`src/rtl/wptr_full_ctrl.sv`:
```
// Write-side pointer and full/level controller for the asynchronous FIFO.
// Define WPTR_FULL_AFULL_EN to build the almost-full register and comparator.
module wptr_full_ctrl #(
   parameter int unsigned ADDR_WIDTH   = 3,
   parameter int unsigned AFULL_THRESH = 6
) (
   input  logic                  wclk,
   input  logic                  wrst_n,
   input  logic                  winc_i,
   input  logic [ADDR_WIDTH:0]   wq2_rptr_i,
   input  logic                  wovf_clr_i,
   output logic                  wen_o,
   output logic [ADDR_WIDTH-1:0] waddr_o,
   output logic [ADDR_WIDTH:0]   wptr_o,
   output logic                  wfull_o,
   output logic [ADDR_WIDTH:0]   wlevel_o,
   output logic                  wafull_o,
   output logic                  wovf_o
);

   localparam int unsigned AW = ADDR_WIDTH;

   typedef logic [AW:0] ptr_t;

   ptr_t wbin_q, wbin_d;
   ptr_t wptr_q, wptr_d;
   ptr_t wlevel_q, wlevel_d;
   ptr_t rbin;
   logic wfull_q, wfull_d;
   logic wovf_q, wovf_d;
   logic wen;

   // Gray-to-binary of the synchronized read pointer: each bit is the XOR of itself and all
   // more significant Gray bits.
   always_comb begin
      rbin = '0;
      for (int i = 0; i <= int'(AW); i++) begin
         rbin[i] = ^(wq2_rptr_i >> i);
      end
   end

   // Writes are gated by the registered full flag, so a write into a full FIFO is dropped.
   always_comb begin
      wen      = winc_i & ~wfull_q;
      wbin_d   = wbin_q + ptr_t'(wen);
      wptr_d   = (wbin_d >> 1) ^ wbin_d;
      wfull_d  = (wptr_d == {~wq2_rptr_i[AW:AW-1], wq2_rptr_i[AW-2:0]});
      wlevel_d = wbin_d - rbin;
      // Set wins over clear when both happen in the same cycle.
      wovf_d   = (winc_i & wfull_q) | (wovf_q & ~wovf_clr_i);
   end

   always_ff @(posedge wclk or negedge wrst_n) begin
      if (!wrst_n) begin
         wbin_q   <= '0;
         wptr_q   <= '0;
         wfull_q  <= 1'b0;
         wlevel_q <= '0;
         wovf_q   <= 1'b0;
      end else begin
         wbin_q   <= wbin_d;
         wptr_q   <= wptr_d;
         wfull_q  <= wfull_d;
         wlevel_q <= wlevel_d;
         wovf_q   <= wovf_d;
      end
   end

`ifdef WPTR_FULL_AFULL_EN
   logic wafull_q, wafull_d;

   always_comb begin
      wafull_d = (wlevel_d >= ptr_t'(AFULL_THRESH));
   end

   always_ff @(posedge wclk or negedge wrst_n) begin
      if (!wrst_n) begin
         wafull_q <= 1'b0;
      end else begin
         wafull_q <= wafull_d;
      end
   end

   assign wafull_o = wafull_q;
`else
   logic unused_afull_thresh;
   assign unused_afull_thresh = ^AFULL_THRESH;
   assign wafull_o            = 1'b0;
`endif

   assign wen_o    = wen;
   assign waddr_o  = wbin_q[AW-1:0];
   assign wptr_o   = wptr_q;
   assign wfull_o  = wfull_q;
   assign wlevel_o = wlevel_q;
   assign wovf_o   = wovf_q;

endmodule

```
`config.mk`:
```
export PLATFORM = ihp-sg13g2
export DESIGN_NAME = wptr_full_ctrl
export DESIGN_NICKNAME = d
export VERILOG_FILES = /design/src/rtl/wptr_full_ctrl.sv
export SDC_FILE = /design/constraint.sdc
export NUM_CORES = 1
export LEC_CHECK = 0
export BUFFER_PORTS_ARGS = -buffer_cell sg13g2_buf_4
export CORE_AREA = 20 20 83 86
export DETAILED_ROUTE_END_ITERATION = 10
export DIE_AREA = 0 0 103 106
export HOLD_SLACK_MARGIN = 0.03
export PLACE_DENSITY_LB_ADDON = 0.05
export SLEW_MARGIN = 10
export SYNTH_ARGS = -nofsm -noshare
export SYNTH_HDL_FRONTEND = slang
export SYNTH_SLANG_ARGS = --single-unit
export TNS_END_PERCENT = 1
```
`constraint.sdc`:
```
create_clock -name wclk -period 1.2 [get_ports wclk]
set_input_delay 0.12 -clock wclk [delete_from_list [all_inputs] [get_ports wclk]]
set_output_delay 0.12 -clock wclk [all_outputs]
set_load 0.005 [all_outputs]
```
==> results of run 1 <==
-- synthesized netlist by cell type, types with 2 or more instances --
cell type and number:
xor2_1 4, inv_1 6, nor3_1 2, or3_1 2
nor4_1 2, nand2_1 5, dfrbpq_1 13, a21oi_1 2
nand2b_1 2, xnor2_1 15, inv_2 2, nor2_1 5
nand3_1 6, o21ai_1 6
-- cell type report --
type,instances,area [sq um]
clock buffer,3,27.2
multi-input combinational,59,688
fill,223,1880
inverter,9,58.1
sequential,13,640
clock inverter,1,5.44
timing repair buffer,41,468
tie,1,7.26
-- worst max-delay path: stages, from the launching register on --
cell      delay (ns)
dfrbpq_1        0.19
nand2b_2        0.16
inv_4           0.04
nor2_1          0.04
nor4_2          0.11
nand3_1         0.18
mux2_1          0.17
nand3_1         0.08
xor2_1          0.10
-- cell families (layout without fill, tap and decap cells) --
| logic type | Yosys count | count (layout) | share of synthesized area |
|---|---|---|---|
| muxes | 1 | 1 | 0.0131 |
| DFF | 13 | 13 | 0.459 |
| xor gates and xnor gates | 19 | 19 | 0.199 |
| buffers and inverters | 10 | 54 | 0.0471 |
| and+or+nand+nor | 29 | 29 | 0.206 |
| AOI/OAI and AO/OA | 10 | 10 | 0.0707 |
| other | 1 | 1 | 0.00524 |
-- power groups by stage --
stage / combinational [mW] / clock [mW] / sequential [mW]
floorplan: 0.535 / 0 / 1.01
CTS: 1.00 / 0.139 / 0.993
finish: 1.03 / 0.133 / 0.997
global placement: 0.985 / 0 / 1.00
global route: 1.15 / 0.151 / 1.01
detailed placement: 0.996 / 0 / 1.00
-- through the flow --
step	cell area [sq um]	worst slack [ns]
6_report	1890	-0.00218
5_1_grt	1890	-0.103
3_3_place_gp	1800	-0.0145
4_1_cts	1840	0.00182
2_1_floorplan	1390	0.0149
3_5_place_dp	1800	-0.0656
-- worst paths after layout --
| kind | slack [ns] | from | to |
|---|---|---|---|
| max | -0.002 | wfull_o | wlevel_o[3] |
| min in group wclk | 0.16 | winc_i | wovf_o |
| min | 0.15 | wrst_n | wbin_q[0] |
| max in group asynchronous | 0.78 | wrst_n | wlevel_o[3] |
| min reg2reg | 0.31 | wovf_o | wovf_o |
| max reg2reg | -0.002 | wfull_o | wlevel_o[3] |
-- sequential cells by signal, indices dropped and copies added, names as in the netlist --
signal and flops:
wfull_o 1, wbin_q 4, wlevel_o 4, wovf_o 1
wptr_o 3
-- cells in the final DEF, fill, tap and decap left out, drive strengths merged --
cell and count:
tielo 1, nor2 6, xnor2 15, dfrbpq 13, o21ai 6, nand2 5
and4 1, or3 2, a22oi 1, mux2 1, nor4 3, a221oi 1
buf 44, nand3 6, nand2b 3, xor2 4, inv 10, a21oi 2
nor3 2, nand3b 1
-- per-layer routing --
metal	vias to the layer above	global-route usage	share of wire
Metal2	282	0.0924	0.54
Metal4	0	0	0.0020
Metal3	2	0.0517	0.45
Metal5	-	0	0
Metal1	373	-	-
-- repair_timing --
item | CTS | global route
gates resized for setup | 1 | 6
hold buffers | 0 | 0
setup endpoints to repair | 1 | 5
setup buffers | 1 | 3
pin swaps | 1 | 5
==> flow_summary.json, run 1 <==
{
  "status": "complete, but fails checks",
  "violations": "negative setup slack",
  "yosys.area.top_type": "dfrbpq_1",
  "dr.pass1.iters": 2,
  "cp_max_fo": 4,
  "drv_fanout": 0,
  "cts_tree": "done",
  "ys_warn_count": 1,
  "post-route-util": 0.502,
  "cts.path.max_buffers": 2,
  "grt_antenna_before_repair": 0,
  "diodes": 0,
  "viasPerCell": 5.17,
  "vias": 657,
  "clkPwrFrac": 0.062,
  "power_density_nw_per_um2": 1140,
  "worstPathArrival_ns": 1.26,
  "numCtsBuffers": 3,
  "layout_setup_ws_ns": -0.00218,
  "drcViolationCount": 0,
  "switching_share": 0.284,
  "pwr-share-seq": 0.463,
  "critPathRequiredTime_ns": 1.25,
  "fin_crit_ns": 1.20,
  "rsz0062_at_grt": "true",
  "hold_ws_ns": 0.147,
  "gp_congestion": 0.502,
  "reg2regPathDepth": 8,
  "wl_metal3_microns": 1150,
  "first_global_vias": 680,
  "die_width_microns": 103,
  "track_usage": 0.0345,
  "drtIter0Drc": 69,
  "vdd_drop_max_v": 0.00690,
  "worst_slew_pin_slew_ns": 0.212,
  "synth_cell_type_count": 25,
  "synth_flop_cell": "dfrbpq_1",
  "start_util": 0.367,
  "maxClockFrequency_mhz": 832,
  "stdcell_count": 127,
  "cts_root_buf": "buf_2",
  "wl_metal2_microns": 1370,
  "netlist.area_leader.share": 0.459,
  "gr-total-overflow": 0,
  "start_kind": "flip-flop",
  "grt_max_degree": 9,
  "worstHoldPathType": "in -> async",
  "leakage_nw": 129,
  "die_area_sq_um": 10900,
  "wl_metal4_microns": 5,
  "clock_latency_ns": 0.17,
  "slew_violations": 0,
  "avgSynthCellArea_sq_um": 16.7,
  "cts-htree-levels": 1,
  "io_buffers": 21,
  "boundaryPins": 23,
  "combPwrFrac": 0.476,
  "ys_top_cells_by_area": "dfrbpq_1 46%, xnor2_1 16%, xor2_1 4.2%",
  "relSlewSlack": 0.915,
  "rows": 16,
  "finalCritPeriodShare": 1.00,
  "dpl.hpwl_microns": 2030,
  "finalClockSkew_ns": 0.00241,
  "antenna_left": 0,
  "worstSetupPathType": "reg -> reg",
  "totalPowerFinal_mw": 2.15,
  "grt_first_pass_wirelength_microns": 4150,
  "final_nets": 136,
  "numPlacedInstances": 119,
  "final-hold-violation-count": 0,
  "coreArea_sq_um": 3770,
  "synthesis.nets": 91,
  "synth_area_sq_um": 1390,
  "numClockSinks": 13,
  "wl_per_cell_microns": 19.9,
  "nWellTaps": 0,
  "endpoint_kind": "flip-flop",
  "internal-power_mw": 1.54,
  "clk_pin_slew_ns": 0.07,
  "synth.yosys.seq_area_share": 0.459,
  "drive_gt1_frac": 0.283,
  "finalWirelength_microns": 2530,
  "fin_tns_setup_ns": -0.00218,
  "area_growth_pct": 36.6,
  "setup_viol": 1,
  "dieHeight_microns": 106,
  "cap_violations": 0,
  "synth_cells": 83,
  "power.switching_mw": 0.612,
  "ys_ff_latch": 13
}
(Power assumes the default switching activity.)
==> inputs of run 2 (changes only) <==
ABC_AREA = 1   (was not set)
==> flow_summary.json, run 2 <==
{
  "coreArea_sq_um": 3770,
  "numClockSinks": 13,
  "grt_first_pass_wirelength_microns": 3380,
  "grt_max_degree": 8,
  "reg2regPathDepth": 10,
  "worstSetupPathType": "reg -> reg",
  "cp_max_fo": 4,
  "switching_share": 0.272,
  "antenna_left": 0,
  "yosys.area.top_type": "dfrbpq_1",
  "hold_depth": 2,
  "combPwrFrac": 0.435,
  "synth_common_cells": "16 x nand2_1, 13 x dfrbpq_1, 10 x xnor2_1",
  "relSlewSlack": 0.925,
  "drtIter0Drc": 12,
  "power_density_nw_per_um2": 1210,
  "start_util": 0.309,
  "worstPathArrival_ns": 1.16,
  "internal-power_mw": 1.40,
  "viasPerCell": 5.00,
  "io_buffers": 21,
  "rrSetupSlack_ns": 0.1,
  "cts_tree": "done",
  "synth.yosys.seq_area_share": 0.547,
  "area_growth_pct": 36.0,
  "cap_violations": 0,
  "wl_metal2_microns": 1120,
  "synth_area_sq_um": 1160,
  "drive_gt1_frac": 0.305,
  "gp_congestion": 0.478,
  "synth.most_common_cell": "nand2_1",
  "rsz0062_at_grt": "true",
  "wl_per_cell_microns": 19.8,
  "finalCritPeriodShare": 0.921,
  "totalPowerFinal_mw": 1.92,
  "slew_violations": 0,
  "clkPwrFrac": 0.071,
  "cp_cell_sequence": "nor2_2, buf_2, nand3_1, nand2b_1, nand2_2, buf_2, nand2_1, o21ai_1, xnor2_1, nor2_1",
  "power.switching_mw": 0.522,
  "layout_setup_ws_ns": 0.0954,
  "rows": 16,
  "min_to": "wovf_o",
  "hp-start": "wovf_clr_i",
  "status": "finished clean",
  "dr.pass1.iters": 4,
  "setup_viol": 0,
  "place_ws_ns": 0.0580,
  "worst_slew_pin_slew_ns": 0.189,
  "mostFrequentLayoutCell": "buf_4",
  "fin_crit_ns": 1.10,
  "start_kind": "flip-flop",
  "design_area_sq_um": 1580,
  "track_usage": 0.0292,
  "avgSynthCellArea_sq_um": 16.6,
  "synth_cells": 70,
  "finalWirelength_microns": 2080,
  "clock_latency_ns": 0.17,
  "layout_common_cells": "21 x buf_4, 15 x nand2_1, 12 x dfrbpq_1, 10 x xnor2_1, 9 x buf_1",
  "netlist.area_leader.share": 0.547,
  "drv_fanout": 0,
  "first_global_vias": 576,
  "die_area_sq_um": 10900,
  "drcViolationCount": 0,
  "ys_warn_count": 1,
  "cpPeakStageDelay_ns": 0.21,
  "final_nets": 114,
  "nWellTaps": 0,
  "leakage_nw": 145,
  "synth_flop_cell": "dfrbpq_1",
  "final-hold-violation-count": 0,
  "dpl-instance-area_sq_um": 1500,
  "worstHoldPathType": "in -> reg",
  "cts_hold_buf": 0,
  "cts_root_buf": "buf_2",
  "cts.path.max_buffers": 2,
  "dpl.hpwl_microns": 1760,
  "critPathBufInv": 2,
  "pwr-share-seq": 0.495,
  "vdd_drop_max_v": 0.00823,
  "cts-htree-levels": 1,
  "finalClockSkew_ns": 0.00905,
  "die_width_microns": 103,
  "wl_metal4_microns": 15,
  "post-route-util": 0.420,
  "numCtsBuffers": 3,
  "grt_antenna_before_repair": 0,
  "boundaryPins": 23,
  "synthesis.nets": 78,
  "fillers": 245,
  "cp_slowest_cell": "dfrbpq_2",
  "vias": 525,
  "endpoint_kind": "flip-flop",
  "critPathRequiredTime_ns": 1.26,
  "ys_top_cells_by_area": "dfrbpq_1 55%, xnor2_1 12%, nand2_1 10%",
  "reg2reg_from": "wfull_o",
  "ys_ff_latch": 13,
  "dieHeight_microns": 106,
  "wl_metal3_microns": 946,
  "maxClockFrequency_mhz": 905,
  "crit_path_frequent_cell": "buf_2",
  "path_delay_family": "simple AND/OR/NAND/NOR gates",
  "r2r-end": "wfull_o",
  "gr-total-overflow": 0,
  "diodes": 0,
  "synth_cell_type_count": 17,
  "clk_pin_slew_ns": 0.08
}
==> run 2: final cells by class <==
type                    count  area [sq um]  share of cell area
clock buffers               3          27.2              0.0172
flip-flops and latches     13           639               0.403
inverters                   9          56.2              0.0355
repair buffers             32           388               0.245
tie cells                   1          7.26             0.00458
clock inverters             1          5.44             0.00344
multi-input cells          46           461               0.291
==> run 2: worst max-delay path by stage <==
stage	start	endpoint	slack (ns)	cells past startpoint
2_1_floorplan	wfull_o	wlevel_o[3]	0.17	9
6_report	wfull_o	wfull_o	0.1	10
3_3_place_gp	winc_i	wlevel_o[3]	0.06	10
5_1_grt	wfull_o	wfull_o	-0.04	10
4_1_cts	wfull_o	wlevel_o[3]	0.03	8
3_5_place_dp	winc_i	wlevel_o[3]	0.06	10
==> run 2: worst reg2reg max path: stages (launching register included) <==
cell      delay [ns]
dfrbpq_2        0.21
nor2_2          0.08
buf_2           0.10
nand3_1         0.07
nand2b_1        0.06
nand2_2         0.08
buf_2           0.10
nand2_1         0.04
o21ai_1         0.08
xnor2_1         0.11
nor2_1          0.06
==> run 2: per-stage QoR <==
stage | hold WS [ns] | std cells | TNS, ns
5_1_grt | 0.0826 | 105 | -0.0418
3_5_place_dp | 0.278 | 95 | 0
4_1_cts | 0.0963 | 99 | 0
2_1_floorplan | 0.201 | 70 | 0
3_3_place_gp | 0.274 | 95 | 0
6_report | 0.102 | 105 | 0
==> run 2: power groups by stage <==
stage / clock (mW) / sequential (mW) / combinational (mW)
after floorplan: 0 / 0.954 / 0.428
after global placement: 0 / 0.960 / 0.807
after detailed placement: 0 / 0.962 / 0.798
after CTS: 0.140 / 0.951 / 0.804
after global routing: 0.160 / 0.965 / 0.936
final: 0.136 / 0.951 / 0.835
==> run 2: routing by layer <==
| metal | global-route usage | vias up | share of wire |
|---|---|---|---|
| Metal1 | - | 294 | - |
| Metal3 | 0.0500 | 6 | 0.46 |
| Metal5 | 0 | - | 0 |
| Metal4 | 0 | 0 | 0.0072 |
| Metal2 | 0.0694 | 225 | 0.54 |
==> run 2: cell families after synthesis <==
| logic type | Yosys count | share of synthesized area |
|---|---|---|
| simple gates | 31 | 0.220 |
| compound gates | 3 | 0.0234 |
| xor+xnor | 12 | 0.150 |
| other cells | 1 | 0.00623 |
| buf+inv | 10 | 0.0545 |
| flops | 13 | 0.547 |
==> run 2: repair_timing <==
action / 4_1_cts / 5_1_grt
gates resized for setup: 0 / 4
setup buffers: 0 / 6
setup endpoints to repair: 0 / 3
==> inputs of run 3 (changes only) <==
BUFFER_PORTS_ARGS = not set   (was -buffer_cell sg13g2_buf_4)
CORE_AREA = 25 25 88 91   (was 20 20 83 86)
DIE_AREA = 0 0 113 116   (was 0 0 103 106)
DONT_BUFFER_PORTS = 1   (was not set)
==> flow_summary.json, run 3 (same netlist as run 2, synthesis figures left out) <==
{
  "status": "complete, but fails checks",
  "violations": "max-fanout violations",
  "first_global_vias": 453,
  "timing.critical_path.from": "wfull_o",
  "dieHeight_microns": 116,
  "nWellTaps": 0,
  "cp_max_fo": 5,
  "final-hold-violation-count": 0,
  "rows": 17,
  "cts-htree-levels": 1,
  "die_area_sq_um": 13100,
  "start_kind": "flip-flop",
  "endpoint_kind": "flip-flop",
  "wl_metal4_microns": 0,
  "worstSetupPathType": "reg -> reg",
  "mostFrequentLayoutCell": "nand2_1",
  "final_nets": 93,
  "post-route-util": 0.326,
  "hold_ws_ns": 0.0746,
  "numPlacedInstances": 75,
  "relSlewSlack": 0.891,
  "gr-total-overflow": 0,
  "vdd_drop_max_v": 0.00886,
  "io_buffers": 0,
  "reg2reg_from": "wfull_o",
  "area_growth_pct": 12.1,
  "numClockSinks": 13,
  "worst_slew_pin_slew_ns": 0.272,
  "rsz0062_at_grt": "true",
  "critPathRequiredTime_ns": 1.26,
  "drive_gt1_frac": 0.0833,
  "post_cts_resized": 0,
  "cts_root_buf": "buf_2",
  "gp_congestion": 0.484,
  "grt_max_degree": 14,
  "clock_latency_ns": 0.17,
  "wl_metal3_microns": 960,
  "fin_tns_setup_ns": 0,
  "coreArea_sq_um": 4010,
  "diodes": 0,
  "grt_first_pass_wirelength_microns": 3180,
  "start_util": 0.290,
  "stdcell_count": 84,
  "fin_crit_ns": 1.15,
  "clk_pin_slew_ns": 0.08,
  "leakage_nw": 173,
  "wl_metal2_microns": 1200,
  "dpl.hpwl_microns": 1810,
  "cts_tree": "done",
  "numCtsBuffers": 3,
  "layout_common_cells": "16 x nand2_1, 13 x dfrbpq_1, 10 x xnor2_1, 8 x inv_1",
  "worstPathArrival_ns": 1.20,
  "cap_violations": 0,
  "drcViolationCount": 0,
  "hp-start": "wq2_rptr_i[2]",
  "track_usage": 0.0233,
  "wl_per_cell_microns": 25.7,
  "fillers": 274,
  "maxClockFrequency_mhz": 872,
  "antenna_left": 0,
  "setup_viol": 0,
  "viasPerCell": 5.39,
  "dr.max_layer_used": "Metal3",
  "rrSetupSlack_ns": 0.05,
  "power_density_nw_per_um2": 1280,
  "vias": 453,
  "finalCritPeriodShare": 0.956,
  "drv_fanout": 1,
  "dr.pass1.iters": 3,
  "grt_antenna_before_repair": 0,
  "finalWirelength_microns": 2160,
  "cts.path.max_buffers": 2,
  "finalClockSkew_ns": 0.00410,
  "die_width_microns": 113,
  "boundaryPins": 23,
  "worstHoldPathType": "in -> reg",
  "drtIter0Drc": 4,
  "slew_violations": 0
}
-- run 3: cell types whose count changed in the layout (fill, tap and decap cells not counted), moves of 2 or more --
cell	previous run	this run
dlygate4sd3_1	0	4
buf_1	9	7
buf_2	5	3
buf_4	21	0
-- run 3: layer usage --
| metal | track usage | vias up |
|---|---|---|
| Metal5 | 0 | - |
| Metal4 | 0 | 0 |
| Metal3 | 0.0370 | 0 |
| Metal2 | 0.0584 | 199 |
| Metal1 | - | 254 |
-- run 3: final cells by class --
type                    instances  area (sq um)  area share
multi-input cells              46           457       0.350
clock inverters                 1          5.44     0.00417
inverters                       9          56.2      0.0431
clock buffers                   3          27.2      0.0208
repair buffers                 11           116      0.0889
flip-flops and latches         13           637       0.487
tie cells                       1          7.26     0.00556
-- run 3: report_power, final --
group | internal, mW | switching [mW]
logic | 0.259 | 0.315
registers | 0.879 | 0.0797
clock network | 0.0530 | 0.0917
-- run 3: final timing paths --
| check | end | cells after the start |
|---|---|---|
| min in group asynchronous | wlevel_o[2] | 1 |
| max in group asynchronous | wptr_o[1] | 1 |
| worst min register to register | wovf_o | 2 |
| worst max register to register | wfull_o | 8 |
| worst min-delay path | wfull_o | 2 |
| worst max-delay path | wfull_o | 8 |
-- run 3: metrics by stage --
step	total power, mW	area [sq um]	setup slack [ns]
floorplan	1.38	1160	0.173
global placement	1.56	1200	0.0716
detailed placement	1.55	1200	0.0825
CTS	1.69	1250	0.0561
global route	1.82	1310	-0.0843
finish	1.68	1310	0.0532
-- run 3: worst max-delay path, stage by stage (launching register included) --
cell	delay (ns)
dfrbpq_1	0.20
nor2_2	0.10
nand2_1	0.08
xor2_1	0.16
buf_1	0.12
xnor2_1	0.11
xnor2_1	0.12
nand3_1	0.10
nor2_1	0.06
-- run 3: timing repair --
action                                 4_1_cts  5_1_grt
setup buffers                                0        1
endpoints found under the hold margin        1        5
hold buffers                                 1        3
setup endpoints to repair                    0        2
